### config.mk
export PLATFORM = ihp-sg13g2
export DESIGN_NAME = array_2d_stream_flattener
export DESIGN_NICKNAME = d
export VERILOG_FILES = /design/src/rtl/array_2d_stream_flattener.sv
export SDC_FILE = /design/constraint.sdc
export NUM_CORES = 1
export LEC_CHECK = 0
export BUFFER_PORTS_ARGS = -buffer_cell sg13g2_buf_2
export CAP_MARGIN = 20
export CORE_UTILIZATION = 50
export CTS_CLUSTER_DIAMETER = 50
export DETAILED_ROUTE_END_ITERATION = 6
export PLACE_DENSITY = 0.79
export SYNTH_ARGS = -nofsm -noshare
export SYNTH_HDL_FRONTEND = slang
export SYNTH_SLANG_ARGS = --single-unit
### constraint.sdc
create_clock -name clk -period 1.3 [get_ports clk]
set_clock_uncertainty 0.2 [all_clocks]
set_input_delay 0.13 -clock clk [delete_from_list [all_inputs] [get_ports clk]]
set_output_delay 0.13 -clock clk [all_outputs]
set_load 0.005 [all_outputs]
### src/rtl/array_2d_stream_flattener.sv
// Captures a ROWSxCOLS element array in one handshake and replays it as LANES-wide beats,
// in row- or column-major order, with a keep mask on the final partial beat and an end marker.
module array_2d_stream_flattener #(
  parameter int BIT_WIDTH = 4,
  parameter int ROWS      = 8,
  parameter int COLS      = 8,
  parameter int LANES     = 4
) (
  input  logic                         clk,
  input  logic                         rst,
  input  logic                         in_valid,
  output logic                         in_ready,
  input  logic [BIT_WIDTH-1:0]         in_data [ROWS-1:0][COLS-1:0],
  input  logic                         in_col_major,
  output logic                         out_valid,
  input  logic                         out_ready,
  output logic [LANES*BIT_WIDTH-1:0]   out_data,
  output logic [LANES-1:0]             out_keep,
  output logic                         out_last,
  output logic                         busy
);

  localparam int N_ELEM  = ROWS * COLS;
  localparam int N_BEATS = (N_ELEM + LANES - 1) / LANES;
  localparam int CNT_W   = (N_BEATS > 1) ? $clog2(N_BEATS) : 1;
  localparam int BEAT_W  = LANES * BIT_WIDTH;
  localparam int N_PAD   = N_BEATS * LANES;
  localparam int PAD_W   = (N_PAD - N_ELEM) * BIT_WIDTH;
  localparam int TAIL    = N_ELEM - (N_BEATS - 1) * LANES;
  localparam logic [LANES-1:0] LAST_KEEP = {LANES{1'b1}} >> (LANES - TAIL);

  typedef enum logic {
    S_IDLE,
    S_STREAM
  } state_t;

  state_t                       state_q, state_d;
  logic [CNT_W-1:0]             cnt_q, cnt_d;
  logic [N_ELEM*BIT_WIDTH-1:0]  data_q, data_d;
  logic [N_ELEM*BIT_WIDTH-1:0]  cap_data;
  logic [N_PAD*BIT_WIDTH-1:0]   padded;
  logic                         at_last;

  // The array is reordered at capture so that stored element k is already the k-th
  // element of the output stream; the beat mux then only needs the beat counter.
  for (genvar gi = 0; gi < N_ELEM; gi++) begin : g_cap
    localparam int ROW_R = gi / COLS;
    localparam int COL_R = gi % COLS;
    localparam int ROW_C = gi % ROWS;
    localparam int COL_C = gi / ROWS;
    assign cap_data[gi*BIT_WIDTH +: BIT_WIDTH] =
      in_col_major ? in_data[ROW_C][COL_C] : in_data[ROW_R][COL_R];
  end

  // Lanes past the last real element read constant zero.
  if (PAD_W > 0) begin : g_pad
    assign padded = {{PAD_W{1'b0}}, data_q};
  end else begin : g_nopad
    assign padded = data_q;
  end

  assign at_last = (cnt_q == CNT_W'(N_BEATS - 1));

  always_comb begin
    state_d   = state_q;
    cnt_d     = cnt_q;
    data_d    = data_q;
    in_ready  = 1'b0;
    out_valid = 1'b0;
    busy      = 1'b0;
    out_data  = '0;
    out_keep  = '0;
    out_last  = 1'b0;
    case (state_q)
      S_IDLE: begin
        in_ready = !rst;
        if (in_valid) begin
          state_d = S_STREAM;
          cnt_d   = '0;
          data_d  = cap_data;
        end
      end
      S_STREAM: begin
        out_valid = 1'b1;
        busy      = 1'b1;
        out_data  = padded[32'(cnt_q) * BEAT_W +: BEAT_W];
        out_keep  = at_last ? LAST_KEEP : {LANES{1'b1}};
        out_last  = at_last;
        if (out_ready) begin
          if (at_last) begin
            state_d = S_IDLE;
          end else begin
            cnt_d = cnt_q + CNT_W'(1);
          end
        end
      end
      default: state_d = S_IDLE;
    endcase
  end

  always_ff @(posedge clk) begin
    if (rst) begin
      state_q <= S_IDLE;
      cnt_q   <= '0;
      data_q  <= '0;
    end else begin
      state_q <= state_d;
      cnt_q   <= cnt_d;
      data_q  <= data_d;
    end
  end

endmodule

==> Yosys cells after proc, flatten, opt, wreduce, memory -nomap -nowiden <==
Cells that the tools add are included.
{ "classes": {"n_mux": 69, "shift": 1, "n_reduce_logical": 3, "n_eq_ne": 4, "n_bitwise": 1, "addsub": 1} }
{ "ops": {"columns": ["operator", "count"], "rows": [
  ["indexed part select 256 x 9 -> 16 bit", 1],
  ["two-way mux 4 bit", 60],
  ["two-way mux 16 bit", 1],
  ["case mux 4 bit (2 select lines)", 1],
  ["two-way mux 1 bit", 6],
  ["inequality test 2 bit (second input constant)", 3],
  ["adder 4 x 1 -> 4 bit (second input constant)", 1],
  ["equality test 4 bit (second input constant)", 1],
  ["AND reduction 3 bit", 1],
  ["case mux 1 bit (2 select lines)", 1],
  ["AND reduction 2 bit", 1],
  ["logical NOT 1 bit", 1],
  ["inverter 1 bit", 1]
]} }
{ "word_totals": {"output_inout_bits": 24, "regBits": 261, "word_cells": 82} }

==> Longest topological paths before layout <==
Gate-level depths: netlist of run 1.
{ "depth": {"word_depth": 4, "ltp_mapped": 8} }

==> Worst setup path before layout of run 1 <==
OpenSTA, ideal clock, no wires.
{ "synth_path": {"path_type": "register -> output", "startpoint": "register cnt_q[0]", "endpoint": "output port out_data[4]", "path_slack_ns": 0.093, "path_buffers": 2, "arrival_time_ns": 0.877, "required_time_ns": 0.970, "stages_incl_launch_ff": 7, "cell_sequence": "dfrbpq_1 > buf_8 > buf_8 > mux4_1 > or2_1 > and4_1 > a21o_1"} }
{ "synth_via": {"elab_chain_cells": 2} }
{ "synth_rtl": {"columns": ["element", "line", "text"], "rows": [
  ["start, declared", "38", "logic [CNT_W-1:0] cnt_q, cnt_d;"],
  ["start signal, assigned", "108", "cnt_q <= cnt_d;"],
  ["indexed part select 256 x 9 -> 16 bit", "86", "out_data = padded[32'(cnt_q) * BEAT_W +: BEAT_W];"],
  ["two-way mux 16 bit", "74", "case (state_q)"],
  ["end, declared", "17", "output logic [LANES*BIT_WIDTH-1:0] out_data,"]
]} }
Every way passes these cells.

==> Final worst setup path of run 1 <==
{ "layout_path": {"startpoint": "register cnt_q[0]", "endpoint": "output port out_data[3]"} }
Same word-level chain as after synthesis.

==> results.cfg, run 1 <==
[status]
run_status = complete, but fails checks
failed_checks = DRC, hold timing, setup timing

[grt]
groute.usage.overall_pct = 16.8
grt_antenna_before_repair = 0
grt_first_pass_wirelength_um = 143000
grt_pass1_vias = 17800
grt-ovfl-total = 0
grt_start_max_net_pins = 9

[cts]
clk_pin_slew_worst_paths_ns = 0.03
cts-root-to-sink-buffers = 3
cts_num_sinks = 261
htreeDepth = 3
clkLatencyLatePin_ns = 0.32
cts_tree = built
clockRootBuffer = buf_8
tritoncts.num_buffers = 48

[sta]
final.period_utilization_pct = 147
timing_max_transition_violations_final = 0
final.hold.worst_slack_ns = -0.00321
timing.final.ws_setup_ns = -0.608
tightestPinTransition_ns = 0.352
report.final.setup_viol = 64
fmax_ghz = 0.524
rel_slew_slack_pct = 86.0
accumulated_negative_setup_slack_ns = -11.40
setup_repair_after_global_routing_missed_its_margin = true
fanout_violations = 0
number_of_hold_violations_in_the_final_report = 1
layout_min_cycle_time_ns = 1.91

[floorplan]
num_io_pins = 285
nWellTaps = 0
floorplan.die_area_um2 = 76400
coreArea_um2 = 57400
chipHeight_um = 276
die_w_um = 276
start_util_pct = 50.8
std_cell_rows = 63

[finish]
n_diodes = 0
instances_no_fill = 2880
layout.cell_area.non_filler_um2 = 44600
drive_gt1_share_pct = 26.2
finalCoreUtilization_pct = 77.6
nets = 3122
layout_common_cells = buf_2, nor2_1, dlygate4sd3_1
layout.cells.most_common = buf_2
area_growth_syn_to_layout_pct = 52.9

[power_and_ir_drop]
p_int_mw = 19.1
power.density_cell_area_nw_per_um2 = 547
total_power_mw = 24.4
max-vdd-ir-drop_v = 0.0528
p_comb_share_pct = 16.8
switchingPower_mw = 5.22
p_seq_share_pct = 49.0
clockPowerShare_pct = 34.2
sw_frac_of_total_pct = 21.4
leakage_component_of_the_power_nw = 1310

[drt]
route.detailed.drc = 9
dr.first_iter.drc_count = 2568
detail_route.wirelength_um = 113000
drt-vias-per-instance = 6.81
ant_nets = 0
drt_first_pass_iters = 7
drt-wirelength-per-cell_um = 39.1
detailroute.via_count = 19600

[worst_setup_path]
crit_buf_inv = 5
worst_setup_path_start_kind = register
reg2reg_to = data_q[143]$_SDFFE_PP0P_
r2r_cells = 7
critical_path.reg2reg.startpoint = state_q$_SDFF_PP0_
ff2ff_setup_slack_ns = -0.25
critical-path-max-stage-delay_ns = 0.21
cp_common_cell = buf_16
cell_type_of_the_slowest_stage_on_the_worst_timing_path = dfrbpq_2
timing.critical_path.required_ns = 0.97
criticalPathCategory = register to output pin
timing.critical_path.cells = buf_16 > buf_16 > buf_16 > buf_16 > mux2_1 > nor2b_1 > a221oi_1 > a21o_1 > buf_2
type_of_destination_of_the_critical_path = output pin
critPathMaxFanout = 8
critical_path_arrival_ns = 1.58
critPathTopFamily = buffers and inverters

[synth]
synth_register_bits = 261
ys_seq_area_share_pct = 43.9
yosysWarnings = 1
synthDominantCellAreaShare_pct = 43.9
synthesized_area_per_cell_um2 = 16.5
synthDistinctLibCells = 29
syn-cell-area_um2 = 29100
synthCells = 1768
netlist.top_cell.by_area = dfrbpq_1
netlist_top_cells_area = dfrbpq_1, mux2_1, nor2_1, nor3_1, buf_4

[min_path]
worst_hold_path_cell_count = 4
whs_endpoint = data_q[226]$_SDFFE_PP0P_
hold_path.startpoint = in_data[226]
min_delay_worst_type = input port to register

[placement]
place_ws_ns = -0.462
numPlacedInstances = 2456
port_buffers = 284
gp_congestion = 0.563
dp_hpwl_um = 65800
standard_cell_area_after_detailed_placement_um2 = 34800

[flow_run]
cap_violations = 0
metal layers:
layer   track usage [%]  wire length, µm  vias up
Metal3             21.4            38900     2144
Metal2             42.4            51300     9217
Metal5                0              355        -
Metal1                -                -     8185
Metal4             6.22            22100       69
worst max-delay path by stage:
stage,start,endpoint,slack [ns],depth (start not counted)
floorplan,cnt_q[0]$_SDFFE_PP0P_,out_data[4],0.09,6
global placement,cnt_q[0]$_SDFFE_PP0P_,out_data[3],-0.15,9
detailed placement,cnt_q[0]$_SDFFE_PP0P_,out_data[3],-0.46,8
CTS,cnt_q[0]$_SDFFE_PP0P_,out_data[3],-0.54,9
global route,cnt_q[0]$_SDFFE_PP0P_,out_data[7],-0.67,9
finish,cnt_q[0]$_SDFFE_PP0P_,out_data[3],-0.61,9
power by group through the flow:
stage / Sequential (mW) / Clock [mW] / Combinational, mW
final: 11.9 / 8.32 / 4.09
after global routing: 12.0 / 8.53 / 4.27
after CTS: 11.9 / 8.00 / 3.41
after detailed placement: 12.0 / 0 / 2.64
after global placement: 11.9 / 0 / 2.57
after floorplan: 11.8 / 0 / 1.68
worst reg2reg max path: stages (launching register included):
cell and delay, ns:
dfrbpq_2 0.20, buf_2 0.09, nor2b_2 0.13, buf_8 0.14, buf_8 0.09, buf_2 0.12
nor2_1 0.05, nor3_1 0.30
logic make-up (layout without fill, tap and decap cells):
| family | after synthesis | in the layout | synth area share (%) |
|---|---|---|---|
| muxes | 256 | 256 | 17.0 |
| other | 1 | 261 | 0.0249 |
| and+or+nand+nor | 951 | 951 | 26.5 |
| DFF | 261 | 261 | 43.9 |
| buffers and inverters | 167 | 1019 | 7.87 |
| AOI/OAI and AO/OA | 132 | 132 | 4.65 |
state kept, by name, summed over array words and instances, names as in the netlist:
register / flops
data_q: 256
state_q: 1
cnt_q: 4
layout make-up:
class | count | area (µm²)
fill | 1909 | 12800
tie | 261 | 1890
timing repair buffer | 948 | 12600
inverter | 2 | 16.3
multi-input combinational | 1339 | 15000
clock inverter | 16 | 122
sequential | 261 | 12800
clock buffer | 53 | 2160
synthesized netlist by cell type, drive strengths merged:
master	n
and4	16
nand3b	1
inv	2
o21ai	48
a21o	18
nor2b	19
nand2	99
nor2	454
tiehi	1
and2	1
and3	3
nand3	33
nand2b	81
dfrbpq	261
nand4	1
or2	16
a21oi	50
buf	165
mux4	16
mux2	240
a221oi	16
nor3	227
what timing repair did:
item	in CTS	in global routing
pin swaps	14	49
endpoints found under the hold margin	240	5
endpoints found under the setup margin	98	238
hold buffers	339	5
gates resized for setup	43	300
setup buffers	7	12
Power figures use the tool's default switching activity.
==> run 2: changes to the inputs <==
- SETUP_SLACK_MARGIN: default -> 0.5
==> run 2 against run 1 <==
  * Die area stayed put
  * Core utilization is 2.1 points higher
  * Highest routed layer unchanged
  * Sequential power hardly changed
  * Sequential cell count stayed put
  * Power is 3.4% higher
  * Cell count is 8.2% lower
  * The run ends with hold timing, setup timing unresolved
  * Largest power group unchanged
  * Critical endpoint is now out_data[15]
  * Via count is 5.1% lower
  * Critical path depth stayed put
==> results.cfg, run 2 (synthesis results as in run 1) <==
[sta]
setup_repair_after_global_routing_missed_its_margin = true
report.final.setup_viol = 285
fmax_ghz = 0.523
final.period_utilization_pct = 147
rel_slew_slack_pct = 88.0
timing.final.ws_setup_ns = -0.613
number_of_hold_violations_in_the_final_report = 126
layout_min_cycle_time_ns = 1.91
fanout_violations = 0
timing_max_transition_violations_final = 0
tightestPinTransition_ns = 0.300
final.hold.worst_slack_ns = -0.0601

[worst_setup_path]
reg2reg_to = data_q[126]$_SDFFE_PP0P_
cell_type_of_the_slowest_stage_on_the_worst_timing_path = dfrbpq_2
type_of_destination_of_the_critical_path = output pin
critPathTopFamily = buffers and inverters
r2r_cells = 10
timing.critical_path.cells = buf_8 > buf_16 > buf_8 > buf_8 > nand2_1 > nand3_1 > and4_1 > a21o_1 > buf_2
timing.critical_path.required_ns = 0.97
cp_common_cell = buf_8
criticalPathCategory = register to output pin
critPathMaxFanout = 8
worst_setup_path_start_kind = register
crit_buf_inv = 5
critical_path.reg2reg.startpoint = state_q$_SDFF_PP0_
critical-path-max-stage-delay_ns = 0.20
ff2ff_setup_slack_ns = -0.25
critical_path_arrival_ns = 1.58
cp-startpoint = cnt_q[0]$_SDFFE_PP0P_

[cts]
cts_num_sinks = 261
cts-root-to-sink-buffers = 3
clkLatencyLatePin_ns = 0.32
clk_pin_slew_worst_paths_ns = 0.03
clockRootBuffer = buf_8
htreeDepth = 3
tritoncts.num_buffers = 48
cts_tree = built

[grt]
grt_start_max_net_pins = 9
groute.usage.overall_pct = 16.4
grt_first_pass_wirelength_um = 140000
grt_pass1_vias = 17100
grt_antenna_before_repair = 0
grt-ovfl-total = 0

[power_and_ir_drop]
switchingPower_mw = 5.64
max-vdd-ir-drop_v = 0.0324
sw_frac_of_total_pct = 22.4
p_int_mw = 19.5
leakage_component_of_the_power_nw = 1300
p_comb_share_pct = 17.8
clockPowerShare_pct = 34.3
p_seq_share_pct = 47.8
power.density_cell_area_nw_per_um2 = 550

[floorplan]
nWellTaps = 0
floorplan.die_area_um2 = 76400
die_w_um = 276
coreArea_um2 = 57400
chipHeight_um = 276
start_util_pct = 50.8
num_io_pins = 285
std_cell_rows = 63

[finish]
layout_common_cells = nor2_2, buf_2, tiehi
layout.cell_area.non_filler_um2 = 45800
n_diodes = 0
layout.cells.most_common = nor2_2
largest-register = data_q
area_growth_syn_to_layout_pct = 57.1
drive_gt1_share_pct = 50.9
layout_top_registers = data_q: 256 flops, cnt_q: 4 flops, state_q: 1 flops
largest_register_ffs = 256
nets = 2889
fillCellCount = 1716

[drt]
drt-vias-per-instance = 7.05
ant_nets = 0
route.detailed.drc = 0
drt_first_pass_iters = 5
dr.first_iter.drc_count = 2496
detail_route.wirelength_um = 115000
drt-wirelength-per-cell_um = 43.6
wirelength_metal2_um = 53000
detailroute.via_count = 18600
dr_wl_metal3_um = 43100
routed-wl-metal4_um = 18700

[placement]
standard_cell_area_after_detailed_placement_um2 = 36500
dp_hpwl_um = 67100
place_ws_ns = -0.280
port_buffers = 284
gp_congestion = 0.556

[min_path]
hold_path.startpoint = in_data[221]
min_delay_worst_type = input port to register
whs_endpoint = data_q[249]$_SDFFE_PP0P_
worst_hold_path_cell_count = 4

[flow_run]
cap_violations = 0

[status]
failed_checks = hold timing, setup timing
run_status = complete, but fails checks
run 2: cell types whose count changed in the layout (fill, tap and decap cells not counted), sizes merged:
cell	before	now
inv	18	11
dlygate4sd3	337	63
dlygate4sd2	2	0
buf	662	708
run 2: area by class of cell:
type	instances	area (µm²)	share of cell area [%]
clock buffer	56	2300	5.03
inverter	2	23.6	0.0515
multi-input combinational	1339	17700	38.6
timing repair buffer	715	11000	24.1
clock inverter	9	58.1	0.127
sequential	261	12800	28.0
tie	261	1890	4.14
run 2: stage by stage:
step	TNS [ns]	util, %	power [mW]	hold WS [ns]	std cells
floorplan	0	-	14.0	0.0255	2028
global placement	-2.65	63.4	14.8	0.0922	2453
detailed placement	-11.14	63.6	14.9	0.0953	2464
CTS	-10.07	76.7	24.1	-0.0921	2613
global route	-63.14	79.7	25.5	-0.0743	2643
finish	-52.13	79.7	25.2	-0.0601	2643
run 2: worst max-delay path by stage:
stage                              end  slack (ns)  cells past startpoint
after global placement    out_data[12]       -0.19                      7
after CTS                  out_data[7]       -0.49                      7
after floorplan            out_data[4]        0.12                      6
after detailed placement   out_data[5]       -0.28                      9
final                     out_data[15]       -0.61                      9
after global routing       out_data[3]       -0.65                      9
run 2: routing by layer:
layer / track usage [%] / up-vias / part of all wire [%]
Metal2: 42.0 / 8995 / 46
Metal5: 0 / - / 0.38
Metal4: 3.54 / 83 / 16
Metal1: - / 7732 / -
Metal3: 22.5 / 1814 / 37
run 2: repair_timing:
item / 4_1_cts / 5_1_grt
resized for setup: 511 / 167
setup buffers: 27 / 24
hold endpoints to repair: 248 / 182
hold buffers: 57 / 6
setup endpoints to repair: 285 / 285
pin swaps: 159 / 143
run 2: worst reg2reg max path, stage delays in order, from the launching register on:
cell	delay, ns
dfrbpq_2	0.24
buf_1	0.10
buf_2	0.10
buf_2	0.09
nor2b_2	0.11
buf_8	0.16
buf_16	0.10
buf_16	0.07
buf_8	0.07
nor2_2	0.04
nor3_2	0.12
run 2: power by group through the flow:
stage / Sequential, mW / Combinational [mW] / Clock, mW
after floorplan: 11.8 / 2.23 / 0
after global placement: 12.0 / 2.83 / 0
after detailed placement: 12.0 / 2.92 / 0
after CTS: 12.0 / 3.79 / 8.30
after global routing: 12.1 / 4.66 / 8.80
final: 12.0 / 4.49 / 8.65
==> run 3: changes to the inputs <==
- ABC_AREA: default -> 1
==> run 3 against run 2 <==
  * The run still ends with hold timing, setup timing unresolved
  * Global-route usage increased by 0.51 points
  * Critical path depth increased by 1
  * Hold slack got worse by 0.016 ns
  * Critical path type unchanged
  * Largest power group unchanged
  * Highest routed layer unchanged
==> results.cfg, run 3 <==
[grt]
grt-ovfl-total = 0
grt_first_pass_wirelength_um = 147000
grt_pass1_vias = 19000
groute.usage.overall_pct = 16.9
grt_antenna_before_repair = 0
grt_start_max_net_pins = 9

[drt]
drt-vias-per-instance = 6.56
wirelength_metal2_um = 51600
ant_nets = 0
detailroute.via_count = 21000
highest-signal-layer = Metal5
dr_wl_metal3_um = 43100
route.detailed.drc = 0
drt_first_pass_iters = 5
routed-wl-metal4_um = 19900
drt-wirelength-per-cell_um = 36.1
dr.first_iter.drc_count = 2454
detail_route.wirelength_um = 116000

[floorplan]
num_io_pins = 285
chipHeight_um = 276
std_cell_rows = 63
coreArea_um2 = 57300
floorplan.die_area_um2 = 76200
nWellTaps = 0
start_util_pct = 50.7
die_w_um = 276

[synth]
yosys.cell_count.top_type = o21ai_1
synth-main-ff-cell = dfrbpq_1
netlist_top_cells_area = dfrbpq_1, o21ai_1, a21oi_1, nor2b_1, nand2b_1
post_synth_most_frequent_cells = o21ai_1, a21oi_1, dfrbpq_1
synthDominantCellAreaShare_pct = 44.0
synthDistinctLibCells = 21
yosysWarnings = 1
ys_seq_area_share_pct = 44.0
synthCells = 2181
netlist.top_cell.by_area = dfrbpq_1
synth_register_bits = 261
syn-cell-area_um2 = 29000
synthesized_area_per_cell_um2 = 13.3

[finish]
area_growth_syn_to_layout_pct = 59.0
drive_gt1_share_pct = 23.3
layout_common_cells = buf_2, o21ai_1, inv_1
multi_input_area_um2 = 13500
ff_latch_area_um2 = 12800
instances_no_fill = 3201
nets = 3437
largest-register = data_q
n_diodes = 0
layout.cells.most_common = buf_2
largest_register_ffs = 256
layout_top_registers = data_q: 256 flops, cnt_q: 4 flops, state_q: 1 flops
fillCellCount = 1741
layout.cell_area.non_filler_um2 = 46200

[cts]
clk_pin_slew_worst_paths_ns = 0.03
clkLatencyLatePin_ns = 0.32
cts_tree = built
clockRootBuffer = buf_8
tritoncts.num_buffers = 50
htreeDepth = 3
cts-root-to-sink-buffers = 3
cts.hold.buffers_added = 160
cts_num_sinks = 261

[sta]
timing.final.ws_setup_ns = -0.634
timing_max_transition_violations_final = 0
tightestPinTransition_ns = 0.259
number_of_hold_violations_in_the_final_report = 111
final.hold.worst_slack_ns = -0.0764
layout_min_cycle_time_ns = 1.93
fmax_ghz = 0.517
rel_slew_slack_pct = 89.7
setup_repair_after_global_routing_missed_its_margin = true
final.period_utilization_pct = 149
fanout_violations = 0
report.final.setup_viol = 129

[worst_setup_path]
criticalPathCategory = register to output pin
type_of_destination_of_the_critical_path = output pin
critical_path.reg2reg.startpoint = cnt_q[2]$_SDFFE_PP0P_
timing.critical_path.required_ns = 0.97
critical_path_arrival_ns = 1.60
cp-startpoint = cnt_q[0]$_SDFFE_PP0P_
ff2ff_setup_slack_ns = -0.16
worst_setup_path_start_kind = register
critPathMaxFanout = 8

[power_and_ir_drop]
max-vdd-ir-drop_v = 0.0129
p_comb_share_pct = 16.7
switchingPower_mw = 5.51
leakage_component_of_the_power_nw = 1290
p_seq_share_pct = 45.0
total_power_mw = 26.3
p_int_mw = 20.8
sw_frac_of_total_pct = 21.0
clockPowerShare_pct = 38.2
power.density_cell_area_nw_per_um2 = 569

[flow_run]
cap_violations = 0

[placement]
gp_congestion = 0.578
standard_cell_area_after_detailed_placement_um2 = 35400
numPlacedInstances = 2909
dp_hpwl_um = 68000
port_buffers = 284

[min_path]
min_delay_worst_type = input port to register
hold_path.startpoint = in_data[159]

[status]
run_status = complete, but fails checks
failed_checks = hold timing, setup timing
[run 3: final cells by class]
cell class              instances  area share, %
repair buffers                852           29.7
flip-flops and latches        261           27.7
multi-input cells            1486           29.2
clock buffers                  68           6.07
clock inverters                 9          0.134
tie cells                     261           4.10
inverters                     264           3.16
[run 3: power groups by stage]
stage               logic (mW)  registers (mW)  clock network (mW)
CTS                       3.72            11.8                9.71
global route              4.58            11.9                10.2
detailed placement        2.59            11.9                   0
global placement          2.51            11.9                   0
finish                    4.40            11.8                10.1
floorplan                 1.80            11.7                   0
[run 3: worst paths after layout]
check | end | cells after the start
max | out_data[10] | 10
min | data_q[243]$_SDFFE_PP0P_ | 4
max reg2reg | cnt_q[2]$_SDFFE_PP0P_ | 8
min reg2reg | data_q[78]$_SDFFE_PP0P_ | 2
[run 3: stage by stage]
step           worst slack (ns)  utilization (%)  setup TNS, ns
5_1_grt                  -0.708             80.6         -17.33
3_3_place_gp             -0.188             61.8          -2.66
6_report                 -0.634             80.6         -13.59
2_1_floorplan             0.201                -              0
4_1_cts                  -0.484             78.3          -7.71
3_5_place_dp             -0.508             61.9         -14.24
[run 3: repair_timing]
| item | 4_1_cts | 5_1_grt |
|---|---|---|
| setup endpoints to repair | 285 | 285 |
| gates cloned | 0 | 0 |
| endpoints found under the hold margin | 261 | 119 |
| pin swaps | 76 | 105 |
| setup buffers | 39 | 16 |
| gates resized for setup | 348 | 151 |
[run 3: cells by family (layout without fill, tap and decap cells)]
| kind of cell | after synthesis | in the layout | synth area share [%] |
|---|---|---|---|
| and+or+nand+nor | 902 | 902 | 26.5 |
| AOI/OAI and AO/OA | 584 | 584 | 18.3 |
| buffers and inverters | 433 | 1193 | 11.2 |
| other | 1 | 261 | 0.0250 |
| DFF | 261 | 261 | 44.0 |
[run 3: layer usage]
metal | up-vias | track usage (%)
Metal5 | - | 0.0724
Metal4 | 115 | 3.89
Metal3 | 2163 | 23.7
Metal2 | 9768 | 42.3
Metal1 | 8960 | -
[run 3: worst max-delay path: stages (launching register included)]
cell and delay [ns]:
dfrbpq_2 0.27, buf_8 0.12, buf_2 0.09, buf_8 0.08, nand3_1 0.14, nand2_1 0.07
nor2_1 0.06, nand2_1 0.06, nand3_1 0.13, a21oi_2 0.14, buf_2 0.11
